<file path="config.mk">
export PLATFORM = ihp-sg13g2
export DESIGN_NAME = rd_fwft
export DESIGN_NICKNAME = d
export VERILOG_FILES = /design/src/rtl/rd_fwft_pkg.sv /design/src/rtl/rd_fwft.sv
export SDC_FILE = /design/constraint.sdc
export NUM_CORES = 1
export LEC_CHECK = 0
export BUFFER_PORTS_ARGS = -buffer_cell sg13g2_buf_2
export CORE_MARGIN = 25
export CORE_UTILIZATION = 30
export CTS_CLUSTER_DIAMETER = 50
export DETAILED_ROUTE_END_ITERATION = 8
export PLACE_DENSITY = 0.52
export SETUP_SLACK_MARGIN = 0.5
export SKIP_CTS_REPAIR_TIMING = 1
export SLEW_MARGIN = 30
export SYNTH_ARGS = -nofsm -noshare
export SYNTH_HDL_FRONTEND = slang
export SYNTH_SLANG_ARGS = --single-unit
export TNS_END_PERCENT = 30
</file>
<file path="constraint.sdc">
create_clock -name rd_clk -period 1.3 [get_ports rd_clk]
set_input_delay 0.195 -clock rd_clk [delete_from_list [all_inputs] [get_ports rd_clk]]
set_output_delay 0.195 -clock rd_clk [all_outputs]
set_load 0.01 [all_outputs]
</file>
<file path="src/rtl/rd_fwft_pkg.sv">
// Shared read-side FIFO types: occupancy state encoding and data width default.
package rd_fwft_pkg;

    localparam int FIFO_DATA_WIDTH = 16;

    typedef enum logic [1:0] {
        S_ZERO = 2'd0,
        S_ONE  = 2'd1,
        S_TWO  = 2'd2
    } occ_t;

    function automatic logic [2:0] occ_count(input occ_t s);
        return {1'b0, s};
    endfunction

endpackage

</file>
<file path="src/rtl/rd_fwft.sv">
// First-word-fall-through adapter for a 1-cycle-latency FIFO read port.
// Define RD_FWFT_POPCNT_EN to build the pop statistics counter.
module rd_fwft
    import rd_fwft_pkg::*;
#(
    parameter int DATA_WIDTH = FIFO_DATA_WIDTH,
    parameter int CNT_WIDTH  = 16
) (
    input  logic                  rd_clk,
    input  logic                  rd_rst_n,
    input  logic                  empty,
    output logic                  rd_en,
    input  logic [DATA_WIDTH-1:0] rd_data,
    output logic [DATA_WIDTH-1:0] dout,
    output logic                  dout_valid,
    input  logic                  dout_ready,
    output logic [CNT_WIDTH-1:0]  pop_cnt
);

    occ_t                  state_q, state_d;
    logic                  inflight_q, inflight_d;
    logic                  valid_q, valid_d;
    logic                  run_q, run_d;
    logic [DATA_WIDTH-1:0] head_q, head_d;
    logic [DATA_WIDTH-1:0] skid_q, skid_d;
    logic                  pop;
    logic [2:0]            need;

    assign pop  = valid_q & dout_ready;
    assign need = occ_count(state_q) + {2'b0, inflight_q} - {2'b0, pop};

    // run_q keeps rd_en low until the first edge after reset release
    assign rd_en      = run_q & ~empty & (need < 3'd2);
    assign dout       = head_q;
    assign dout_valid = valid_q;

    always_comb begin
        state_d    = state_q;
        head_d     = head_q;
        skid_d     = skid_q;
        inflight_d = rd_en;
        run_d      = 1'b1;
        unique case (state_q)
            S_ZERO: begin
                if (inflight_q) begin
                    head_d  = rd_data;
                    state_d = S_ONE;
                end
            end
            S_ONE: begin
                if (inflight_q && pop) begin
                    head_d = rd_data;
                end else if (inflight_q) begin
                    skid_d  = rd_data;
                    state_d = S_TWO;
                end else if (pop) begin
                    state_d = S_ZERO;
                end
            end
            S_TWO: begin
                if (pop) begin
                    head_d = skid_q;
                    if (inflight_q) begin
                        skid_d = rd_data;
                    end else begin
                        state_d = S_ONE;
                    end
                end
            end
            default: begin
                state_d = S_ZERO;
            end
        endcase
        valid_d = (state_d != S_ZERO);
    end

    always_ff @(posedge rd_clk or negedge rd_rst_n) begin
        if (!rd_rst_n) begin
            state_q    <= S_ZERO;
            inflight_q <= 1'b0;
            valid_q    <= 1'b0;
            run_q      <= 1'b0;
            head_q     <= '0;
            skid_q     <= '0;
        end else begin
            state_q    <= state_d;
            inflight_q <= inflight_d;
            valid_q    <= valid_d;
            run_q      <= run_d;
            head_q     <= head_d;
            skid_q     <= skid_d;
        end
    end

`ifdef RD_FWFT_POPCNT_EN
    logic [CNT_WIDTH-1:0] cnt_q, cnt_d;

    always_comb begin
        cnt_d = cnt_q;
        if (pop) begin
            cnt_d = cnt_q + 1'b1;
        end
    end

    always_ff @(posedge rd_clk or negedge rd_rst_n) begin
        if (!rd_rst_n) begin
            cnt_q <= '0;
        end else begin
            cnt_q <= cnt_d;
        end
    end

    assign pop_cnt = cnt_q;
`else
    assign pop_cnt = '0;
`endif

endmodule

</file>
Word-level counts from Yosys, hierarchy flattened
Cells that the tools add are included.

$mul: 0. Equality and inequality tests: 6. Divide/modulo/power cells: 0. $add $sub $neg: 2. Mux-type cells: 15. Bitwise operators: 4. Order comparisons: 1. Shift operators: 0. Reduce and logical (&&, ||, !) cells: 7.

Operator list (number): 16-bit two-way mux (6); 16-bit one-hot mux with 3 select lines (1); 16-bit one-hot mux with 2 select lines (1); 2-bit two-way mux (6); 2-bit inequality test (second input constant) (4); 2-bit one-hot mux with 3 select lines (1); 4-bit AND reduction (1); 2-bit nonzero test (2); 2-bit by 1-bit adder with 3-bit output (1); 1-bit AND (3); 3-bit by 2-bit < comparator with 1-bit output (second input constant) (1); 3-bit AND reduction (1); 3-bit nonzero test (1); 3-bit by 1-bit subtractor with 3-bit output (1); 2-bit by 1-bit equality test with 1-bit output (second input constant) (1); 2-bit equality test (second input constant) (1); 2-bit zero test (1); 1-bit logical AND (1); 1-bit NOT (1).

Memories kept: 0. Bits in registers: 37. Memory bits (read-only): 0. RAM bits: 0. Latch bits: 0. Output and inout port bits: 34.

Depth between registers and ports, before layout
Gate-level depths: netlist (run 1).

Depth after elaboration: 6. Gate-level depth with buffers: 7. Depth with buffers taken out: 4.

Worst setup path before layout (run 1)
OpenSTA, ideal clock, no wires.

Kind: register to register. From: reg state_q[0]. To: reg skid_q[0]. Path slack: 0.270 ns. Data required time: 1.178 ns. Data arrival time: 0.908 ns. Setup time: 0.122 ns. Stages on the path, launching flop included: 8. Path through: dfrbpq_1 -> nand2b_2 -> buf_8 -> nor2_2 -> o21ai_1 -> buf_4 -> buf_16 -> mux2_1.

Longest elaborated chain between the ends: 3. Elaborated cells on any way between the ends: 7. Those cells by class: eq/ne (4); mux (1); reduce/logical (2).

Ends and longest elaborated chain: start, declared (line rd_fwft.sv:20) `occ_t state_q, state_d;`; start signal, assigned (line rd_fwft.sv:86) `state_q <= state_d;`; 2-bit by 1-bit equality test with 1-bit output or 2-bit equality test (tied branches) (line rd_fwft.sv:43) `unique case (state_q)`; 2-bit inequality test (no source line) or 2-bit nonzero test (tied branches); 3-bit AND reduction (no source line); end signal, assigned (line rd_fwft.sv:91) `skid_q <= skid_d;`; end, declared (line rd_fwft.sv:25) `logic [DATA_WIDTH-1:0] skid_q, skid_d;`.

Several ways; a longest one is shown, not always the timed one. A chain may end at the register's enable or synchronous reset.

Worst setup path after layout (run 1)
From: reg valid_q, in the netlist dout_valid. To: out rd_en.

Longest elaborated chain between the ends: 4.

Ends and longest elaborated chain: start, declared (line rd_fwft.sv:22) `logic valid_q, valid_d;`; start signal, assigned (line rd_fwft.sv:88) `valid_q <= valid_d;`; 1-bit AND (line rd_fwft.sv:29) `assign pop = valid_q & dout_ready;`; 3-bit by 1-bit subtractor with 3-bit output (line rd_fwft.sv:30) `assign need = occ_count(state_q) + {2'b0, inflight_q} - {2'b0, pop};`; 3-bit by 2-bit < comparator with 1-bit output (line rd_fwft.sv:33) `assign rd_en = run_q & ~empty & (need < 3'd2);`; 1-bit AND (line rd_fwft.sv:33); end, declared (line rd_fwft.sv:12) `output logic rd_en,`.

Every way passes these cells.

==> key figures, run 1 <==
Outcome
  – Outcome: completed

Routing
  – Drt pass-1 iters: 2
  – Metal3 wire length: 2.67 mm
  – Vias/cell: 5.44
  – Antenna Nets Post-Route: 0
  – DRC: 0
  – Wirelength per Cell: 30.6 um
  – Routed WL: 6.12 mm
  – WL Metal2: 3.44 mm
  – Drt initial violations: 47
  – DR WL Metal4: 15 um
  – Vias: 1087

Setup path
  – FF-to-FF setup slack: 0.22 ns
  – FF-to-FF Start: dout_valid
  – Data required, critical path: 1.11 ns
  – RR Endpoint: skid_q[12]
  – Crit. End Element: output pin
  – Worst Reg-to-Reg Cells: 6
  – Crit path max fanout: 8
  – Setup Crit Path Kind: register to output pin
  – WP data arrival: 0.99 ns
  – Worst setup SP type: register

Floorplanning
  – I/O pin count: 54
  – FP Rows: 27
  – Initial core utilization: 0.307
  – Full die area: 23600 um^2
  – Die width: 154 um
  – Total core area: 10500 um^2
  – Die Ht: 154 um
  – Tap Cells: 0

Clocking
  – CTS tree: done
  – Worst-Skew Late Latency: 0.23 ns
  – Clock root cell: buf_4
  – Reg clk slew, reported paths: 0.04 ns
  – Max clock buf depth: 2
  – Sink Count: 37
  – Htree depth: 3
  – Cts bufs inserted: 9

Power
  – Clk pwr share: 0.135
  – PwrDens: 1120 nW/um^2
  – Leak pwr: 441 nW
  – P_int: 3.28 mW
  – Pwr Total: 4.20 mW
  – VDD IR-drop max: 4.77 mV
  – P_sw: 0.924 mW
  – Gate power share: 0.273
  – Flop pwr share: 0.592
  – Net Sw Frac: 0.220

Timing
  – Final worst hold slack: 0.164 ns
  – Rel. slew slack: 0.899
  – Period minus WS final: 1.18 ns
  – Peak Freq: 0.846 GHz
  – Slew Viols, Final: 0
  – Final period util: 0.909
  – Layout Skew: 0.00410 ns
  – Final setup margin: 0.118 ns
  – Setup TNS: 0 ns
  – Tightest Pin Transition: 0.252 ns
  – Final setup violation count: 0
  – Max-fanout violation count: 0
  – RSZ-0062 raised after global routing: yes
  – Final Hold Violating Endpoints: 0

GRT
  – Grt ovf: 0
  – Vias in the first global route: 1227
  – Initial antenna violation count: 0
  – First-pass GRT wire length: 9.07 mm
  – Largest net degree at the start of global routing: 9
  – GRT Total Usage: 0.0368

Synth
  – Synth Cell Area: 3220 um^2
  – Register area share after synthesis: 0.563
  – Synthesis-stage register bit count: 37
  – Cells after synthesis: 137
  – Synth Warn #: 1
  – Netlist cell types: 23
  – Post-Syn Area per Cell: 23.5 um^2

Place
  – Placed cells: 182
  – Worst slack, placed: 0.124 ns
  – DP Wirelength: 4.79 mm
  – Port-buffer cells: 37
  – Placed cell area: 3520 um^2
  – Final GP Congestion: 0.520

Flow run
  – Max-Cap Viols: 0

Cells and area
  – # nets final: 215
  – Commonest cells after routing, fill and taps aside: 49 x mux2_1, 39 x buf_2, 35 x dfrbpq_1
  – Design Area, Final: 3770 um^2
  – Share of cells above drive strength 1: 0.305
  – Antenna diodes: 0
  – Synth-to-Final Area Change: 17.1%
  – Commonest non-fill, non-tap cell in the layout: mux2_1
  – Final core occ: 0.359
  – Finished Layout Cells: 200

Hold path
  – Hold_sp: rd_data[0]
  – Worst Hold Path EP: skid_q[0]
  – Hold Path Stages: 2
  – Worst min-delay path category: input port to register
## worst max-delay path: stages, from the launching register on
cell and delay (ns):
dfrbpq_1 0.20, nand2_2 0.08, buf_8 0.09, a21oi_2 0.08
nor2_2 0.04, nor4_2 0.15, buf_2 0.12
## power by group through the flow
stage	combinational, mW	sequential (mW)	clock, mW
final	1.15	2.49	0.568
after global routing	1.26	2.54	0.643
after CTS	1.13	2.49	0.588
after detailed placement	1.12	2.51	0
after global placement	1.10	2.49	0
after floorplan	0.771	2.51	0
## cell families (layout without fill, tap and decap cells)
group                  count (synthesis)  count (layout)  share of synthesized area
muxes                                 49              49                      0.276
DFF                                   37              37                      0.563
buffers and inverters                 25              73                     0.0846
and+or+nand+nor                       16              16                     0.0485
AOI/OAI and AO/OA                      8               8                     0.0226
other                                  2              17                    0.00451
## area by class of cell
| type | count | area (um^2) |
|---|---|---|
| clock buffer | 13 | 160 |
| clock inverter | 3 | 16.3 |
| fill | 664 | 6720 |
| inverter | 2 | 10.9 |
| multi-input combinational | 73 | 1140 |
| sequential | 37 | 1820 |
| tie | 17 | 123 |
| timing repair buffer | 55 | 501 |
## per-layer routing
layer / part of all wire / global-route usage
Metal3: 0.44 / 0.0587
Metal4: 0.0025 / 0
Metal2: 0.56 / 0.0921
Metal5: 0 / 0
## cell usage after synthesis
| master | n | area, um^2 |
|---|---|---|
| inv_1 | 2 | 10.9 |
| nand2_1 | 1 | 7.26 |
| o21ai_1 | 5 | 45.4 |
| tiehi | 1 | 7.26 |
| tielo | 1 | 7.26 |
| nand2b_1 | 2 | 18.1 |
| nor2_2 | 2 | 21.8 |
| mux2_1 | 49 | 889 |
| nand3_1 | 1 | 9.07 |
| nand2b_2 | 1 | 14.5 |
| nor2_1 | 3 | 21.8 |
| nor4_1 | 2 | 21.8 |
| buf_8 | 2 | 47.2 |
| buf_1 | 16 | 116 |
| and3_1 | 1 | 12.7 |
| nor2b_1 | 1 | 9.07 |
| buf_4 | 3 | 43.5 |
| nor3_1 | 1 | 9.07 |
| dfrbpq_1 | 37 | 1810 |
| buf_2 | 1 | 9.07 |
| buf_16 | 1 | 45.4 |
| a21oi_1 | 3 | 27.2 |
| nand2_2 | 1 | 10.9 |
## registers in the layout (all words and copies together), names as in the netlist
signal,count
inflight_q,1
dout_valid,1
dout,16
skid_q,16
state_q,2
run_q,1
## how the worst max path moves through the flow
stage                          start         to
after floorplan           state_q[0]  skid_q[0]
after global placement    dout_ready      rd_en
after detailed placement  dout_ready      rd_en
after CTS                 dout_valid      rd_en
after global routing      dout_valid      rd_en
final                     dout_valid      rd_en
(Power assumes the default switching activity.)
==> run 2, diff against run 1 <==
--- a/config.mk
+++ b/config.mk
@@ -11,6 +11,7 @@
 export CTS_CLUSTER_DIAMETER = 50
 export DETAILED_ROUTE_END_ITERATION = 8
 export PLACE_DENSITY = 0.52
+export REMOVE_ABC_BUFFERS = 1
 export SETUP_SLACK_MARGIN = 0.5
 export SKIP_CTS_REPAIR_TIMING = 1
 export SLEW_MARGIN = 30
==> run 2 against run 1 <==
Net effect: worst hold slack improved by 0.0017 ns; clock power fell by 8.8%; maximum frequency rose by 5.2%; clock-buffer cell count fell by 4; wire length rose by 1.9%; sequential cell count did not move; final cell count rose by 4.0%; design area rose by 2.0%; largest cell class unchanged.
==> key figures, run 2 (synthesis results as in run 1) <==
Routing
  – Antenna Nets Post-Route: 0
  – Routed WL: 6.24 mm
  – DRC: 0
  – Vias: 1157
  – Wirelength per Cell: 30.0 um
  – Vias/cell: 5.56
  – Drt pass-1 iters: 4
  – Drt initial violations: 39

Timing
  – Rel. slew slack: 0.923
  – Final period util: 0.864
  – Peak Freq: 0.890 GHz
  – Slew Viols, Final: 0
  – Tightest Pin Transition: 0.194 ns
  – Final setup violation count: 0
  – Final worst hold slack: 0.166 ns
  – RSZ-0062 raised after global routing: yes
  – Period minus WS final: 1.12 ns
  – Layout Skew: 0.00340 ns
  – Final Hold Violating Endpoints: 0
  – Max-fanout violation count: 0
  – Setup TNS: 0 ns

Clocking
  – Htree depth: 3
  – Max clock buf depth: 2
  – Clock root cell: buf_4
  – Sink Count: 37
  – CTS tree: done
  – Reg clk slew, reported paths: 0.04 ns
  – Worst-Skew Late Latency: 0.23 ns
  – Cts bufs inserted: 9

Setup path
  – Worst setup SP type: register
  – Setup Crit Path Kind: register to output pin
  – Worst Reg-to-Reg Cells: 6
  – Slowest-stage cell, CP: dfrbpq_2
  – FF-to-FF setup slack: 0.19 ns
  – RR Endpoint: skid_q[10]
  – Slowest stage delay, CP: 0.19 ns
  – Data required, critical path: 1.11 ns
  – Crit path cell chain: nand2_2, a21oi_2, nor2_2, nor4_2, buf_2
  – Crit. End Element: output pin
  – FF-to-FF Start: dout_valid
  – WP data arrival: 0.93 ns
  – Crit path max fanout: 6

Hold path
  – Worst min-delay path category: input port to register
  – Worst Hold Path EP: skid_q[12]
  – Hold Path Stages: 2
  – Hold_sp: rd_data[12]

Cells and area
  – Antenna diodes: 0
  – Register area: 1820 um^2
  – Commonest non-fill, non-tap cell in the layout: mux2_1
  – Multi-input gate area: 1150 um^2
  – # nets final: 227
  – Share of cells above drive strength 1: 0.317
  – Commonest cells after routing, fill and taps aside: 49 x mux2_1, 41 x buf_2, 33 x dfrbpq_1
  – Filler cell count in the final layout: 679
  – Synth-to-Final Area Change: 19.5%
  – Final core occ: 0.367

GRT
  – Initial antenna violation count: 0
  – GRT Total Usage: 0.0368
  – First-pass GRT wire length: 9.21 mm
  – Largest net degree at the start of global routing: 9
  – Grt ovf: 0
  – Vias in the first global route: 1255

Floorplanning
  – Initial core utilization: 0.307
  – Die width: 154 um
  – FP Rows: 27
  – Die Ht: 154 um
  – Total core area: 10500 um^2
  – Tap Cells: 0
  – I/O pin count: 54
  – Full die area: 23600 um^2

Power
  – PwrDens: 1100 nW/um^2
  – Leak pwr: 433 nW
  – VDD IR-drop max: 5.06 mV

Place
  – Final GP Congestion: 0.527
  – DP Wirelength: 4.92 mm
  – Port-buffer cells: 37

Outcome
  – Outcome: completed

Flow run
  – Max-Cap Viols: 0
==> run 2: worst max-delay path by stage <==
stage / start / cells past startpoint / to
6_report: dout_valid / 5 / rd_en
3_3_place_gp: dout_ready / 6 / skid_q[5]
4_1_cts: dout_valid / 5 / rd_en
5_1_grt: dout_valid / 6 / skid_q[10]
2_1_floorplan: state_q[0] / 4 / skid_q[0]
3_5_place_dp: dout_ready / 6 / skid_q[2]
==> run 2: layout make-up <==
| cell class | instances | area share |
|---|---|---|
| clock buffers | 9 | 0.0340 |
| multi-input cells | 73 | 0.300 |
| flip-flops and latches | 37 | 0.473 |
| tie cells | 17 | 0.0321 |
| repair buffers | 67 | 0.154 |
| inverters | 2 | 0.00283 |
| clock inverters | 3 | 0.00425 |
==> run 2: critical path, delay by kind of cell, from the launching register on <==
kind	cells	cell delay, ns
buffers and inverters	1	0.12
DFF	1	0.19
AOI/OAI and AO/OA	1	0.09
and+or+nand+nor	3	0.30
==> run 2: report_power, final <==
part	switching, mW	internal (mW)
clock network	0.258	0.260
logic	0.483	0.722
registers	0.192	2.30
==> run 2: per-layer routing <==
| metal | up-vias | track usage | routed length [um] |
|---|---|---|---|
| Metal5 | - | 0 | 0 |
| Metal2 | 532 | 0.0904 | 3240 |
| Metal3 | 10 | 0.0603 | 2940 |
| Metal4 | 0 | 0 | 60 |
| Metal1 | 615 | - | - |
==> run 2: metrics by stage <==
stage	area (um^2)	worst slack, ns	cells	power (mW)
2_1_floorplan	3060	-0.274	129	3.18
3_3_place_gp	3530	0.191	183	3.59
3_5_place_dp	3530	0.145	183	3.63
4_1_cts	3680	0.0300	195	4.17
5_1_grt	3840	0.0976	208	4.44
6_report	3840	0.176	208	4.21
